[src/rtl/dcache_wt.sv]
// Direct-mapped, write-through, no-write-allocate data cache.
// There is one word per line. Loads that hit return data in the same cycle.
// Read misses and all stores stall the core while the backing memory is accessed.
// Saturating read-hit and read-miss counters are provided for performance inspection.
module dcache_wt #(
  parameter int unsigned NBITS  = 8,
  parameter int unsigned NLINES = 4,
  parameter int unsigned CNTW   = 8
) (
  input  logic             clock,
  input  logic             reset,
  input  logic [NBITS-3:0] Address,
  input  logic [NBITS-1:0] WriteData,
  input  logic             MemRead,
  input  logic             MemWrite,
  output logic [NBITS-1:0] ReadData,
  output logic             Stall,
  output logic             mem_req,
  output logic             mem_we,
  output logic [NBITS-3:0] mem_addr,
  output logic [NBITS-1:0] mem_wdata,
  input  logic [NBITS-1:0] mem_rdata,
  input  logic             mem_ack,
  output logic [CNTW-1:0]  hit_count,
  output logic [CNTW-1:0]  miss_count
);

  localparam int unsigned AddrW = NBITS - 2;
  localparam int unsigned IdxW  = $clog2(NLINES);
  localparam int unsigned TagW  = AddrW - IdxW;

  typedef enum logic [1:0] {StIdle, StFill, StWrite, StWdone} state_t;

  state_t               state_q;
  logic [NLINES-1:0]    valid_q;
  logic [TagW-1:0]      tag_q  [NLINES];
  logic [NBITS-1:0]     data_q [NLINES];

  logic [IdxW-1:0]      req_idx, lat_idx;
  logic [TagW-1:0]      req_tag, lat_tag;
  logic                 req_hit, lat_hit;
  logic                 is_write, is_read;

  // The live request is looked up directly.
  // mem_addr doubles as the latched address of the transaction in flight.
  assign req_idx  = Address[IdxW-1:0];
  assign req_tag  = Address[AddrW-1:IdxW];
  assign lat_idx  = mem_addr[IdxW-1:0];
  assign lat_tag  = mem_addr[AddrW-1:IdxW];
  assign req_hit  = valid_q[req_idx] && (tag_q[req_idx] == req_tag);
  assign lat_hit  = valid_q[lat_idx] && (tag_q[lat_idx] == lat_tag);

  // A simultaneous read and write is treated as a write.
  assign is_write = MemWrite;
  assign is_read  = MemRead && !MemWrite;

  // Combinational stall and load-data return
  always_comb begin
    Stall    = 1'b0;
    ReadData = '0;
    unique case (state_q)
      StIdle: begin
        if (is_write) begin
          Stall = 1'b1;
        end else if (is_read) begin
          if (req_hit) begin
            ReadData = data_q[req_idx];
          end else begin
            Stall = 1'b1;
          end
        end
      end
      StFill, StWrite: Stall = 1'b1;
      StWdone:         Stall = 1'b0;
      default:         Stall = 1'b0;
    endcase
  end

  // Controller FSM with registered backing-memory request outputs
  always_ff @(posedge clock or posedge reset) begin
    if (reset) begin
      state_q   <= StIdle;
      mem_req   <= 1'b0;
      mem_we    <= 1'b0;
      mem_addr  <= '0;
      mem_wdata <= '0;
    end else begin
      unique case (state_q)
        StIdle: begin
          if (is_write) begin
            state_q   <= StWrite;
            mem_req   <= 1'b1;
            mem_we    <= 1'b1;
            mem_addr  <= Address;
            mem_wdata <= WriteData;
          end else if (is_read && !req_hit) begin
            state_q  <= StFill;
            mem_req  <= 1'b1;
            mem_we   <= 1'b0;
            mem_addr <= Address;
          end
        end
        StFill: begin
          if (mem_ack) begin
            state_q <= StIdle;
            mem_req <= 1'b0;
          end
        end
        StWrite: begin
          if (mem_ack) begin
            state_q <= StWdone;
            mem_req <= 1'b0;
            mem_we  <= 1'b0;
          end
        end
        // One stall-free cycle lets the core retire the store.
        // The store is not re-issued in this cycle.
        StWdone: state_q <= StIdle;
        default: state_q <= StIdle;
      endcase
    end
  end

  // Line storage: fill on read ack; update on write ack only if the line is present
  always_ff @(posedge clock or posedge reset) begin
    if (reset) begin
      valid_q <= '0;
      for (int i = 0; i < NLINES; i++) begin
        tag_q[i]  <= '0;
        data_q[i] <= '0;
      end
    end else if (state_q == StFill && mem_ack) begin
      valid_q[lat_idx] <= 1'b1;
      tag_q[lat_idx]   <= lat_tag;
      data_q[lat_idx]  <= mem_rdata;
    end else if (state_q == StWrite && mem_ack && lat_hit) begin
      data_q[lat_idx] <= mem_wdata;
    end
  end

  // Saturating counters.
  // They count one event per read decision taken in the idle state.
  // The post-fill retry is counted as a hit.
  always_ff @(posedge clock or posedge reset) begin
    if (reset) begin
      hit_count  <= '0;
      miss_count <= '0;
    end else if (state_q == StIdle && is_read) begin
      if (req_hit) begin
        if (hit_count != '1) hit_count <= hit_count + CNTW'(1);
      end else begin
        if (miss_count != '1) miss_count <= miss_count + CNTW'(1);
      end
    end
  end

endmodule

[config.mk]
export PLATFORM = ihp-sg13g2
export DESIGN_NAME = dcache_wt
export DESIGN_NICKNAME = d
export VERILOG_FILES = /design/src/rtl/dcache_wt.sv
export SDC_FILE = /design/constraint.sdc
export NUM_CORES = 1
export LEC_CHECK = 0
export BUFFER_PORTS_ARGS = -buffer_cell sg13g2_buf_2
export CORE_UTILIZATION = 59
export DETAILED_ROUTE_END_ITERATION = 16
export PLACE_DENSITY = 0.83
export SETUP_SLACK_MARGIN = 0.2
export SYNTH_ARGS = -nofsm -noshare
export SYNTH_HDL_FRONTEND = slang
export SYNTH_SLANG_ARGS = --single-unit
[constraint.sdc]
create_clock -name clock -period 2.6 [get_ports clock]
set_input_delay 0.52 -clock clock [delete_from_list [all_inputs] [get_ports clock]]
set_output_delay 0.52 -clock clock [all_outputs]
set_load 0.1 [all_outputs]
[ihp-sg13g2_excerpts/config.mk]
# Excerpt of ihp-sg13g2/config.mk
# The design's config.mk overrides what is set with ?=.
export DONT_USE_CELLS += \
sg13g2_lgcp_1 \
sg13g2_sighold \
sg13g2_slgcp_1 \
sg13g2_dfrbp_2
export IO_PLACER_V ?= Metal2
export IO_PLACER_H ?= Metal3
export MIN_ROUTING_LAYER    ?= Metal2
export MAX_ROUTING_LAYER    ?= Metal5
[ihp-sg13g2_excerpts/tech.lef]
# Excerpt of ihp-sg13g2/lef/sg13g2_tech.lef
LAYER Metal2
  TYPE ROUTING ;
  DIRECTION VERTICAL ;
  PITCH 0.48 ;
  WIDTH 0.20 ;
END Metal2
LAYER Metal3
  TYPE ROUTING ;
  DIRECTION HORIZONTAL ;
  PITCH 0.42 ;
  WIDTH 0.20 ;
END Metal3
LAYER Metal4
  TYPE ROUTING ;
  DIRECTION VERTICAL ;
  PITCH 0.48 ;
  WIDTH 0.20 ;
END Metal4
LAYER Metal5
  TYPE ROUTING ;
  DIRECTION HORIZONTAL ;
  PITCH 0.42 ;
  WIDTH 0.20 ;
END Metal5
# Excerpt of ihp-sg13g2/lef/sg13g2_stdcell.lef
SITE CoreSite
  CLASS CORE ;
  SIZE 0.48 BY 3.78 ;
END CoreSite
[ihp-sg13g2_excerpts/setRC.tcl]
# Excerpt of ihp-sg13g2/setRC.tcl
# Resistance in kohm and capacitance in pF, per um of wire. Final timing uses extracted values instead.
set_layer_rc -layer Metal2 -resistance 2.53519E-03 -capacitance 1.69121E-04
set_layer_rc -layer Metal3 -resistance 1.54329E-03 -capacitance 1.82832E-04
set_layer_rc -layer Metal4 -resistance 6.31424E-04 -capacitance 1.66454E-04
set_layer_rc -layer Metal5 -resistance 6.84051E-04 -capacitance 8.57431E-05
set_wire_rc -signal -resistance 2.07259E-03 -capacitance 1.73072E-04
set_wire_rc -clock -resistance 2.48603E-03 -capacitance 1.44812E-04
[ihp-sg13g2_excerpts/cells.lib]
/* An excerpt, not the whole library; the values are those that the flow read. Cells: for some kinds
   of gate, the type with the most total area after synthesis (run 1). It also covers part of the
   worst setup path after layout (run 1). Delay tables are given for some arcs of that path, cut to
   the rows and columns near its slews and loads. Of an arc's conditions, only those that set its
   delay on the path are kept. Everything else is left out. */
/* ihp-sg13g2/lib/sg13g2_stdcell_typ_1p20V_25C.lib */
library (sg13g2_stdcell_typ_1p20V_25C) {
  delay_model : table_lookup;
  capacitive_load_unit (1,pf);
  leakage_power_unit : "1pW";
  time_unit : "1ns";
  voltage_unit : "1V";
  nom_temperature : 25;
  nom_voltage : 1.2;
  operating_conditions (sg13g2_stdcell_typ_1p20V_25C) {
    process : 1;
    temperature : 25;
    voltage : 1.2;
  }
  lu_table_template (TIMING_DELAY_7x7ds1) {
    variable_1 : input_net_transition;
    variable_2 : total_output_net_capacitance;
  }
  cell (sg13g2_a21oi_2) {
    area : 14.5152;
    pin (Y) {
      direction : "output";
      function : "!((A1*A2)+B1)";
      timing () {
        related_pin : "B1";
        timing_sense : negative_unate;
        timing_type : combinational;
        when : "(A1 * !A2)";
        cell_fall (TIMING_DELAY_7x7ds1) {
          index_1 ("0.0186, 0.0966, 0.174, 0.3294");
          index_2 ("0.001, 0.0468");
          values ( \
            "0.0200406, 0.0739098", \
            "0.0394624, 0.119988", \
            "0.0497939, 0.154382", \
            "0.0622819, 0.205823" \
          );
        }
      }
    }
    pin (A1) {
      direction : "input";
      capacitance : 0.00581304;
    }
    pin (A2) {
      direction : "input";
      capacitance : 0.00608028;
    }
    pin (B1) {
      direction : "input";
      capacitance : 0.00564011;
    }
  }
  cell (sg13g2_a22oi_1) {
    area : 10.8486;
    cell_leakage_power : 138.865;
    pin (Y) {
      direction : "output";
      function : "!((A1*A2)+(B1*B2))";
    }
    pin (A1) {
      direction : "input";
      capacitance : 0.00310361;
    }
    pin (A2) {
      direction : "input";
      capacitance : 0.00309569;
    }
    pin (B1) {
      direction : "input";
      capacitance : 0.00303787;
    }
    pin (B2) {
      direction : "input";
      capacitance : 0.00301539;
    }
  }
  cell (sg13g2_and2_1) {
    area : 9.072;
    pin (X) {
      direction : "output";
      function : "(A*B)";
      timing () {
        related_pin : "A";
        timing_sense : positive_unate;
        timing_type : combinational;
        cell_rise (TIMING_DELAY_7x7ds1) {
          index_1 ("0.0186, 0.0966");
          index_2 ("0.001, 0.0234, 0.039");
          values ( \
            "0.0662975, 0.135082, 0.178785", \
            "0.0984872, 0.168245, 0.211872" \
          );
        }
      }
    }
    pin (A) {
      direction : "input";
      capacitance : 0.00254256;
    }
    pin (B) {
      direction : "input";
      capacitance : 0.00253612;
    }
  }
  cell (sg13g2_buf_16) {
    area : 45.36;
    pin (X) {
      direction : "output";
      function : "A";
      timing () {
        related_pin : "A";
        timing_sense : positive_unate;
        timing_type : combinational;
        cell_rise (TIMING_DELAY_7x7ds1) {
          index_1 ("0.0966, 0.174");
          index_2 ("0.001, 0.3744");
          values ( \
            "0.09361, 0.168776", \
            "0.118026, 0.195208" \
          );
        }
      }
    }
    pin (A) {
      direction : "input";
      capacitance : 0.0170499;
    }
  }
  cell (sg13g2_dfrbpq_1) {
    area : 48.9888;
    cell_leakage_power : 510.516;
    pin (Q) {
      direction : "output";
      function : "IQ";
    }
    pin (CLK) {
      direction : "input";
      capacitance : 0.00276968;
    }
    pin (D) {
      direction : "input";
      capacitance : 0.00141962;
    }
    pin (RESET_B) {
      direction : "input";
      capacitance : 0.00508666;
    }
    ff (IQ,IQN) {
      clear : "RESET_B'";
      clocked_on : "CLK";
      next_state : "D";
    }
  }
  cell (sg13g2_mux2_1) {
    area : 18.144;
    cell_leakage_power : 246.339;
    pin (X) {
      direction : "output";
      function : "(!S*A0)+(S*A1)";
      timing () {
        related_pin : "S";
        timing_sense : negative_unate;
        timing_type : combinational;
        when : "(A0 * !A1)";
        cell_fall (TIMING_DELAY_7x7ds1) {
          index_1 ("0.0966, 0.174, 0.3294");
          index_2 ("0.001, 0.0234, 0.039");
          values ( \
            "0.171992, 0.237997, 0.274246", \
            "0.193266, 0.259153, 0.295551", \
            "0.223782, 0.289763, 0.326061" \
          );
        }
      }
    }
    pin (A0) {
      direction : "input";
      capacitance : 0.00278055;
    }
    pin (A1) {
      direction : "input";
      capacitance : 0.00288461;
    }
    pin (S) {
      direction : "input";
      capacitance : 0.00505031;
    }
  }
  cell (sg13g2_nand3_1) {
    area : 9.072;
    cell_leakage_power : 87.1848;
    pin (Y) {
      direction : "output";
      function : "!(A*B*C)";
    }
    pin (A) {
      direction : "input";
      capacitance : 0.00287977;
    }
    pin (B) {
      direction : "input";
      capacitance : 0.00300949;
    }
    pin (C) {
      direction : "input";
      capacitance : 0.00297917;
    }
  }
  cell (sg13g2_nor4_2) {
    area : 21.7728;
    pin (Y) {
      direction : "output";
      function : "!(A+B+C+D)";
      timing () {
        related_pin : "B";
        timing_sense : negative_unate;
        timing_type : combinational;
        cell_rise (TIMING_DELAY_7x7ds1) {
          index_1 ("0.0186, 0.0966");
          index_2 ("0.001, 0.0468");
          values ( \
            "0.106402, 0.381209", \
            "0.131772, 0.407908" \
          );
        }
      }
    }
    pin (A) {
      direction : "input";
      capacitance : 0.00575888;
    }
    pin (B) {
      direction : "input";
      capacitance : 0.00571716;
    }
    pin (C) {
      direction : "input";
      capacitance : 0.00567206;
    }
    pin (D) {
      direction : "input";
      capacitance : 0.00553397;
    }
  }
  cell (sg13g2_xor2_1) {
    area : 14.5152;
    pin (X) {
      direction : "output";
      function : "(A^B)";
      timing () {
        related_pin : "B";
        timing_sense : positive_unate;
        timing_type : combinational;
        when : "!A";
        cell_fall (TIMING_DELAY_7x7ds1) {
          index_1 ("0.0186, 0.0966");
          index_2 ("0.001, 0.0234, 0.039");
          values ( \
            "0.0809645, 0.141876, 0.177067", \
            "0.112178, 0.174534, 0.210026" \
          );
        }
      }
    }
    pin (A) {
      direction : "input";
      capacitance : 0.00574527;
    }
    pin (B) {
      direction : "input";
      capacitance : 0.00513561;
    }
  }
}
The excerpt's cells in the synthesized netlist (run 1)
instances and area
  cell              number  area of all instances (um^2)
  dfrbpq_1          86      4213.0
  nand3_1           76      689.5
  mux2_1            36      653.2
  a22oi_1           35      379.7
  and2_1            23      208.7
  xor2_1            9       130.6
  nor4_2            5       108.9
  a21oi_2           1       14.5
  other types (26)  243     2610.9
  all cells         514     9009.0

Worst setup path after layout (run 1), arc by arc
With extracted wires. A load is pins plus wire; the timer also models wire resistance, so a delay can differ from the table's value at that load.

launch
  kind = input-to-output
  arrival at the input port = 0.5200 ns

arcs
  cell     timing arc  edge in and out  wire delay to the input (ns)  slew at the input (ns)  fanout  load (pF)  cell delay (ns)
  buf_2    A -> X      rise -> rise     0.0001                        0.0001                  8       0.0709     0.1497
  mux2_1   S -> X      rise -> fall     0.0010                        0.1505                  1       0.0094     0.2113
  xor2_1   B -> X      fall -> fall     0.0001                        0.0523                  1       0.0085     0.1151
  nor4_2   B -> Y      fall -> rise     0.0001                        0.0719                  2       0.0101     0.1785
  a21oi_2  B1 -> Y     rise -> fall     0.0001                        0.1456                  2       0.0111     0.0672
  nor3_2   C -> Y      fall -> rise     0.0001                        0.0648                  3       0.0194     0.1448
  buf_8    A -> X      rise -> rise     0.0003                        0.1612                  7       0.0509     0.1341
  and2_1   A -> X      rise -> rise     0.0010                        0.0428                  1       0.0232     0.1443
  buf_16   A -> X      rise -> rise     0.0005                        0.1024                  1       0.1039     0.1154

at the end point
  data arrival time = 1.7855 ns
  data required time = 2.0800 ns
  slack = 0.2945 ns

==> summary.md, run 1 <==
| Metric | Value |
|---|---|
| Status | `finished, violations left` |
| Failing checks | `fanout limit` |
| Synthesized area | `9010 um^2` |
| Crit path max-delay cell type | `mux2_1` |
| First-pass GRT wire length | `29.5 mm` |
| IO buf count | `67` |
| Syn_nets | `541` |
| Vias/cell | `7.06` |
| WHS | `0.294 ns` |
| Final hold vios | `0` |
| Sequential-to-total area share from yosys stat | `46.8%` |
| Tap cell count | `0` |
| GPL Wtd Cong | `0.516` |
| Synth-to-Final Area Change | `13.7%` |
| Critical Path RT | `2.08 ns` |
| Core outline area | `14900 um^2` |
| Clock sink count | `86` |
| FILL cells | `666` |
| Worst slack at placement | `0.204 ns` |
| Post-synth top area share | `46.8%` |
| CP startpoint kind | `input port` |
| Yosys warning count | `1` |
| Main synth FF type | `dfrbpq_1` |
| Pleak | `368 nW` |
| Crit path max-delay family | `simple AND/OR/NAND/NOR gates` |
| Crit. End Element | `output pin` |
| N_diodes | `0` |
| Slew @ Worst Pin | `0.574 ns` |
| CTS tree | `done` |
| Max_cap viols | `0` |
| Max Fclk | `434 MHz` |
| Pins over their slew limit | `0` |
| Synth Instances | `514` |
| Pin count of the biggest net entering global routing | `17` |
| Hold_buf cts | `0` |
| Relative max-transition margin | `77.1%` |
| WP depth | `9` |
| Top cells by area, synth | `dfrbpq_1 47%, nand3_1 7.7%, mux2_1 7.3%` |
| Clock H-tree levels | `4` |
| Pwr/cell area | `553 nW/um^2` |
| Global Route Usage Sum | `10.1%` |
| Wire length on Metal3 | `8.31 mm` |
| Layout cell share with drive strength beyond 1 | `16.4%` |
| WP data arrival | `1.79 ns` |
| Design Area, Final | `10200 um^2` |
| Row cnt | `32` |
| Crit share post-route | `88.7%` |
| DR iter-0 viols | `398` |
| Biggest area consumer among synthesized cells | `dfrbpq_1` |
| Synth cell count leaders | `86 x dfrbpq_1, 76 x nand3_1, 50 x nand2_1` |
| Initial Util | `60.6%` |
| Sum Neg Setup Slack | `0 ns` |
| Die X | `159 um` |
| Worst setup margin | `0.294 ns` |
| Drt pass-1 iters | `5` |
| Syn avg cell area | `17.5 um^2` |
| FF+latch count, synth | `86` |
| Gr ovfl total | `0` |
| R2R cell count | `9` |
| Die Y | `159 um` |
| Clock slew at reported path FFs | `0.03 ns` |
| Wire per inst | `30.8 um` |
| Fin Clk Skew | `0.00766 ns` |
| Hold crit path type | `reg2reg` |
| Worst Path Buf+Inv | `3` |
| Max-fanout violation count | `1` |
| Nets | `627` |
| Synth cell types | `34` |
| Max VDD drop | `5.83 mV` |
| DIE AREA | `25100 um^2` |
| Post-layout minimum cycle time | `2.31 ns` |
| Root Driver | `buf_4` |
| Final setup viols | `0` |
| ANT nets after route | `0` |
| Placed inst area | `9790 um^2` |
| Unrepaired setup endpoints after global routing | `false` |
| Post-DP HPWL | `13.6 mm` |
| Crit-path max FO | `8` |
| CP Cell Sequence | `buf_2, mux2_1, xor2_1, nor4_2, a21oi_2, nor3_2, buf_8, and2_1, buf_16` |
| WL Metal4 | `1.19 mm` |
| Total chip power | `5.67 mW` |
| DRC viols | `0` |
| CTS Buf Count | `17` |
| Vias in the first global route | `4242` |
| Cells on Worst Hold Path | `1` |
| Top Layer Used | `Metal5` |
| Num ports | `68` |
| WS Path Type | `in2out` |
| Cell with the most instances after synthesis | `dfrbpq_1` |
| Final WL | `18.7 mm` |
| Initial antenna violation count | `0` |
| Routed vias | `4291` |
| Clock Latency Late Sink | `0.34 ns` |
| Max incr delay on CP | `0.21 ns` |
| Clk buf depth | `2` |
| Metal2 WL | `9.22 mm` |
routing by layer:
| layer | GRT usage [%] | up-vias |
|---|---|---|
| Metal3 | 15.6 | 211 |
| Metal1 | - | 2093 |
| Metal2 | 25.6 | 1985 |
| Metal5 | 0 | - |
| Metal4 | 0.535 | 2 |
worst paths after layout:
| check | from | slack (ns) | endpoint |
|---|---|---|---|
| max in group asynchronous | reset | 1.40 | valid_q[0]$_DFFE_PP0P_ |
| worst max-delay path | Address[1] | 0.29 | ReadData[6] |
| min in group asynchronous | reset | 0.48 | data_q[14]$_DFFE_PP0P_ |
| worst min register to register | hit_count[3]$_DFFE_PP0P_ | 0.29 | hit_count[3]$_DFFE_PP0P_ |
| worst max register to register | mem_addr[1]$_DFFE_PP0P_ | 0.62 | data_q[8]$_DFFE_PP0P_ |
| worst min-delay path | hit_count[3]$_DFFE_PP0P_ | 0.29 | hit_count[3]$_DFFE_PP0P_ |
power by group:
| part | internal [mW] | switching (mW) |
|---|---|---|
| combinational | 0.810 | 1.48 |
| clock | 0.476 | 0.356 |
| sequential | 2.26 | 0.286 |
| total | 3.54 | 2.13 |
area by class of cell:
type | instances | area, um^2 | area share (%)
clock inverters | 10 | 54.4 | 0.531
flip-flops and latches | 86 | 4210 | 41.1
clock buffers | 17 | 392 | 3.82
inverters | 15 | 81.6 | 0.797
multi-input cells | 364 | 4190 | 40.9
repair buffers | 116 | 1320 | 12.9
state kept, by name (all words and copies together), names as in the netlist:
name,count
hit_count,8
mem_wdata,8
valid_q,4
mem_req,1
mem_addr,6
mem_we,1
data_q,32
tag_q,16
state_q,2
miss_count,8
worst register-to-register path, stage delays in order, from the launching register on:
cell	delay [ns]
dfrbpq_1	0.20
buf_1	0.21
buf_1	0.21
mux4_1	0.19
nor2b_1	0.12
nand3_1	0.09
a221oi_1	0.39
buf_1	0.27
nand3_1	0.11
nand3_1	0.07
cells in the final DEF, fill, tap and decap left out, types with 2 or more instances in the layout:
cell,instances
and2_1,23
buf_2,61
and4_1,3
nand3_1,76
nand2b_1,7
nor3_1,7
a21oi_1,5
xnor2_1,10
dfrbpq_1,86
nand3b_1,2
nand4_1,14
buf_1,44
buf_16,9
buf_4,2
nand2_1,50
nor4_2,5
buf_8,17
mux2_1,36
mux4_1,12
inv_1,25
xor2_1,9
a22oi_1,35
nor2_1,17
or2_1,5
a21o_1,4
nor2b_1,3
o21ai_1,32
nor3_2,2
per-stage QoR:
stage,utilization [%],cells
2_1_floorplan,-,514
3_3_place_gp,65.9,580
3_5_place_dp,65.9,580
4_1_cts,68.9,607
5_1_grt,68.9,608
6_report,68.9,608
repair_timing:
item | 4_1_cts | 5_1_grt
gates resized for setup | 0 | 2
endpoints found under the setup margin | 0 | 8
setup buffers | 0 | 1
kinds of logic after synthesis:
kind of cell / Yosys count / synth area share, %
DFF: 86 / 46.8
muxes: 48 / 12.3
AOI/OAI and AO/OA: 78 / 8.83
and+or+nand+nor: 219 / 22.3
xor gates and xnor gates: 19 / 3.06
buffers and inverters: 64 / 6.77
(Power assumes the default switching activity.)
==> run 2: changes to the inputs <==
- RECOVER_POWER: unset -> 100
==> run 2 against run 1 <==
  * Combinational power decreased by 3%
  * Via count increased by 0.33%
  * Critical path depth unchanged
  * Cell area decreased by 1.9%
  * Highest routed layer unchanged
  * The flow still finishes with violations (fanout limit)
  * Worst hold slack got worse by 0.0043 ns
  * Clock-buffer cell count unchanged
  * Clock power about the same
  * Maximum frequency decreased by 3.5%
  * Largest cell class unchanged
  * Register-to-register slack got worse by 0.02 ns
  * Clock skew decreased by 0.0017 ns
  * Final cell count unchanged
  * Critical path type unchanged
==> summary.md, run 2 (synthesis gave the netlist of run 1 again) <==
| Metric | Value |
|---|---|
| Status | `finished, violations left` |
| Initial Util | `60.6%` |
| Pwr/cell area | `556 nW/um^2` |
| Max-fanout violation count | `1` |
| WS Path Type | `in2out` |
| Post-route insts no fill | `608` |
| Core outline area | `14900 um^2` |
| WHS | `0.290 ns` |
| Max incr delay on CP | `0.24 ns` |
| Fin Clk Skew | `0.00592 ns` |
| CP startpoint kind | `input port` |
| Biggest register | `data_q` |
| ANT nets after route | `0` |
| Die X | `159 um` |
| Crit-path most repeated cell | `buf_2` |
| N_diodes | `0` |
| Clock Latency Late Sink | `0.34 ns` |
| Synth-to-Final Area Change | `11.6%` |
| Clock H-tree levels | `4` |
| First-pass GRT wire length | `29.5 mm` |
| DR iter-0 viols | `365` |
| Sum Neg Setup Slack | `0 ns` |
| DRC viols | `0` |
| Pins over their slew limit | `0` |
| Global Route Usage Sum | `10.1%` |
| WP data arrival | `1.87 ns` |
| Vias/cell | `7.08` |
| Max_cap viols | `0` |
| Max Fclk | `419 MHz` |
| Placed cell count | `580` |
| Unrepaired setup endpoints after global routing | `false` |
| Clk buf depth | `2` |
| Die Y | `159 um` |
| Biggest registers after layout | `data_q: 32 flops, tag_q: 16 flops` |
| FILL cells | `698` |
| Wire per inst | `30.8 um` |
| Critical Path RT | `2.08 ns` |
| Max FFs per register | `32` |
| Gr ovfl total | `0` |
| CP Cell Sequence | `buf_2, mux2_1, xor2_1, nor4_1, a21oi_2, buf_2, o21ai_1, a22oi_1, buf_2` |
| Clock slew at reported path FFs | `0.03 ns` |
| Num ports | `68` |
| Worst slack at placement | `0.204 ns` |
| Worst setup margin | `0.211 ns` |
| Crit path max-delay cell type | `nor4_1` |
| Vias in the first global route | `4242` |
| Nets | `627` |
| Crit-path max FO | `8` |
| Clock sink count | `86` |
| Relative max-transition margin | `76.2%` |
| Failing checks | `fanout limit` |
| Layout cell share with drive strength beyond 1 | `9.70%` |
| Row cnt | `32` |
| Final hold vios | `0` |
| Post-layout minimum cycle time | `2.39 ns` |
| IO buf count | `67` |
| Tap cell count | `0` |
| DIE AREA | `25100 um^2` |
| GPL Wtd Cong | `0.516` |
| Commonest non-fill, non-tap cells in the layout | `86 x dfrbpq_1, 79 x buf_1, 76 x nand3_1` |
| Crit. End Element | `output pin` |
| Pleak | `372 nW` |
| Drt pass-1 iters | `5` |
| CTS tree | `done` |
| Commonest non-fill, non-tap cell in the layout | `dfrbpq_1` |
| Hold crit path type | `reg2reg` |
| Crit share post-route | `91.9%` |
| CTS Buf Count | `17` |
| Root Driver | `buf_4` |
| Max VDD drop | `8.00 mV` |
| Final WL | `18.7 mm` |
| Final setup viols | `0` |
| Slew @ Worst Pin | `0.598 ns` |
| Post-DP HPWL | `13.6 mm` |
| Routed vias | `4305` |
| Initial antenna violation count | `0` |
| Pin count of the biggest net entering global routing | `17` |
-- run 2: cell type report --
cell class / count / area, um^2 / share of cell area [%]
Clock buffer: 17 / 392 / 3.90
Clock inverter: 10 / 54.4 / 0.542
Inverter: 15 / 81.6 / 0.812
Multi-Input combinational cell: 364 / 4130 / 41.1
Sequential cell: 86 / 4210 / 41.9
Timing Repair Buffer: 116 / 1180 / 11.7
-- run 2: final timing paths --
kind / from / slack (ns) / cells past startpoint / endpoint
max: Address[1] / 0.21 / 9 / Stall
min: hit_count[3]$_DFFE_PP0P_ / 0.29 / 1 / hit_count[3]$_DFFE_PP0P_
max reg2reg: mem_addr[1]$_DFFE_PP0P_ / 0.60 / 8 / data_q[8]$_DFFE_PP0P_
min reg2reg: hit_count[3]$_DFFE_PP0P_ / 0.29 / 1 / hit_count[3]$_DFFE_PP0P_
max in group asynchronous: reset / 1.32 / 5 / hit_count[1]$_DFFE_PP0P_
min in group asynchronous: reset / 0.47 / 2 / data_q[14]$_DFFE_PP0P_
-- run 2: worst max-delay path, delay by kind of cell --
kind,cells,cell delay [ns]
xor gates and xnor gates,1,0.11
AOI/OAI and AO/OA,3,0.29
and+or+nand+nor,1,0.24
muxes,1,0.21
buffers and inverters,3,0.51
-- run 2: per-stage QoR --
step | utilization, % | cell area [um^2] | power [mW]
global placement | 65.9 | 9790 | 4.74
CTS | 68.9 | 10200 | 5.65
finish | 67.6 | 10100 | 5.59
floorplan | - | 9010 | 4.36
detailed placement | 65.9 | 9790 | 4.81
global route | 67.6 | 10100 | 5.84
-- run 2: power breakdown --
group | total [mW] | internal [mW] | switching [mW]
sequential | 2.54 | 2.26 | 0.282
combinational | 2.22 | 0.745 | 1.47
clock | 0.832 | 0.476 | 0.356
total | 5.59 | 3.48 | 2.11
-- run 2: repair_timing --
item	4_1_cts	5_1_grt
setup buffers	0	1
hold endpoints to repair	0	0
resized for setup	0	2
setup endpoints to repair	0	8
hold buffers	0	0
-- run 2: layer usage --
layer	GRT usage [%]	vias up	wire length, um
Metal1	-	2095	-
Metal2	25.6	1974	9060
Metal3	15.6	226	8270
Metal4	0.535	10	1320
Metal5	0	-	53
==> run 3: changes to the inputs <==
- CORE_UTILIZATION: 59 -> 60
- PLACE_DENSITY: 0.83 -> 0.84
- clock period: 2.6 -> 2.8 ns (I/O delays scaled with it)
==> run 3 against run 2 <==
  * The flow still finishes with violations (fanout limit)
  * Combinational power is 6% lower
  * First-iteration DRC count is 16% higher
  * Die area is 1.3% lower
  * Cell area is 0.32% higher
  * Clock skew is 0.0017 ns lower
  * Register-to-register slack better by 0.06 ns
  * Utilization is 0.75 points higher
  * Largest cell class unchanged
  * Clock-buffer cell count stayed put
  * Via count is 4.1% higher
  * Largest power group unchanged
  * Critical path type unchanged
  * Non-clock buffer count is 2 higher
  * Worst hold slack better by 0.0040 ns
==> summary.md, run 3 (synthesis gave the netlist of run 1 again) <==
| Metric | Value |
|---|---|
| Status | `finished, violations left` |
| Failing checks | `fanout limit` |
| First-pass GRT wire length | `30.2 mm` |
| Clk network pwr share | `14.8%` |
| Logic pwr share | `40.0%` |
| Relative max-transition margin | `74.2%` |
| P_int | `3.23 mW` |
| Critical Path RT | `2.24 ns` |
| Crit-path max FO | `8` |
| DRC viols | `0` |
| Max VDD drop | `7.94 mV` |
| Routed vias | `4480` |
| Row cnt | `32` |
| CTS Buf Count | `17` |
| Max_cap viols | `0` |
| Vias in the first global route | `4327` |
| DIE AREA | `24800 um^2` |
| WHS | `0.294 ns` |
| Max-fanout violation count | `1` |
| Num ports | `68` |
| ANT nets after route | `0` |
| R2R cell count | `9` |
| Slew @ Worst Pin | `0.648 ns` |
| CTS tree | `done` |
| Unrepaired setup endpoints after global routing | `false` |
| Layout cell share with drive strength beyond 1 | `9.02%` |
| Pleak | `362 nW` |
| IO buf count | `67` |
| Global Route Usage Sum | `10.7%` |
| Final WL | `19.0 mm` |
| Max Fclk | `393 MHz` |
| N_diodes | `0` |
| Max FFs per register | `32` |
| Die Y | `158 um` |
| Clk buf depth | `2` |
| DR iter-0 viols | `424` |
| Commonest non-fill, non-tap cells in the layout | `86 x dfrbpq_1, 85 x buf_1, 76 x nand3_1` |
| GPL Wtd Cong | `0.514` |
| Vias/cell | `7.34` |
| Post-CTS Setup Inserts | `0` |
| Biggest register | `data_q` |
| Fin Clk Skew | `0.00427 ns` |
| Pins over their slew limit | `0` |
| Crit. End Element | `output pin` |
| Pwr/cell area | `516 nW/um^2` |
| Initial antenna violation count | `0` |
| Clock Latency Late Sink | `0.34 ns` |
| Die X | `158 um` |
| WS Path Type | `in2out` |
| Sw Ratio | `37.9%` |
| Tap cell count | `0` |
| Worst setup margin | `0.252 ns` |
| Sw power | `1.97 mW` |
| Final hold vios | `0` |
| Root Driver | `buf_4` |
| Clock sink count | `86` |
| WP data arrival | `1.99 ns` |
| Commonest non-fill, non-tap cell in the layout | `dfrbpq_1` |
| Pin count of the biggest net entering global routing | `17` |
| Drt pass-1 iters | `5` |
| Post-DP HPWL | `14.2 mm` |
| Clock slew at reported path FFs | `0.04 ns` |
| Hold crit path type | `reg2reg` |
| Post-layout minimum cycle time | `2.55 ns` |
| Initial Util | `61.1%` |
| Core outline area | `14700 um^2` |
| Gr ovfl total | `0` |
| Sum Neg Setup Slack | `0 ns` |
| Crit share post-route | `91.0%` |
| Nets | `629` |
| Clock H-tree levels | `4` |
| Cells on Worst Hold Path | `1` |
| Final setup viols | `0` |
| Wire per inst | `31.1 um` |
| Hold_buf cts | `0` |
| CP startpoint kind | `input port` |
| Biggest registers after layout | `data_q: 32 flops, tag_q: 16 flops` |
| Synth-to-Final Area Change | `11.9%` |
| Sequential power share | `45.2%` |
| Worst slack at placement | `0.274 ns` |
==> run 3: cell types whose count changed in the layout (fill, tap and decap cells not counted) <==
cell    previous run  this run
buf_1             79        85
buf_16             7         8
buf_2             29        25
buf_8             17        16
nor3_1             7         8
nor3_2             2         1
nor4_1             6         5
nor4_2             0         1
==> run 3: final timing paths <==
check                                    startpoint                        to  slack (ns)
setup reg to reg            mem_addr[0]$_DFFE_PP0P_     data_q[3]$_DFFE_PP0P_        0.66
min in group asynchronous                     reset    data_q[15]$_DFFE_PP0P_        0.54
max in group asynchronous                     reset    data_q[25]$_DFFE_PP0P_        1.58
hold / removal             hit_count[3]$_DFFE_PP0P_  hit_count[3]$_DFFE_PP0P_        0.29
setup / recovery                         Address[1]               ReadData[6]        0.25
hold reg to reg            hit_count[3]$_DFFE_PP0P_  hit_count[3]$_DFFE_PP0P_        0.29
==> run 3: what timing repair did <==
| item | CTS | global route |
|---|---|---|
| hold endpoints to repair | 0 | 0 |
| gates resized for setup | 0 | 1 |
| endpoints found under the setup margin | 0 | 8 |
==> run 3: power groups by stage <==
stage | registers, mW | logic [mW] | clock network (mW)
finish | 2.35 | 2.08 | 0.769
global route | 2.39 | 2.23 | 0.836
CTS | 2.35 | 2.13 | 0.777
detailed placement | 2.37 | 2.11 | 0
global placement | 2.35 | 2.05 | 0
floorplan | 2.81 | 1.24 | 0
==> run 3: per-stage QoR <==
step                      utilization [%]  power (mW)  instances  cell area (um^2)
final                                68.4        5.20        610             10100
after global routing                 68.4        5.46        610             10100
after CTS                            69.4        5.26        610             10200
after detailed placement             66.4        4.48        583              9790
after global placement               66.4        4.40        583              9790
after floorplan                         -        4.05        514              9010
==> run 3: routing by layer <==
metal	wire length, um	GRT usage (%)
Metal5	38	0
Metal3	8010	15.8
Metal2	9470	27.8
Metal4	1440	0.515
==> run 3: area by class of cell <==
cell class | count | area, um^2
Clock buffer | 17 | 392
Clock inverter | 10 | 54.4
Fill cell | 692 | 4660
Inverter | 15 | 81.6
Multi-Input combinational cell | 364 | 4140
Sequential cell | 86 | 4210
Timing Repair Buffer | 118 | 1210
==> run 3: critical path, cell delays in order <==
cell and delay, ns:
buf_1 0.13, buf_1 0.18, buf_1 0.16, mux4_1 0.16, xor2_1 0.12, nor3_1 0.17, buf_2 0.21, and2_1 0.18
buf_16 0.12
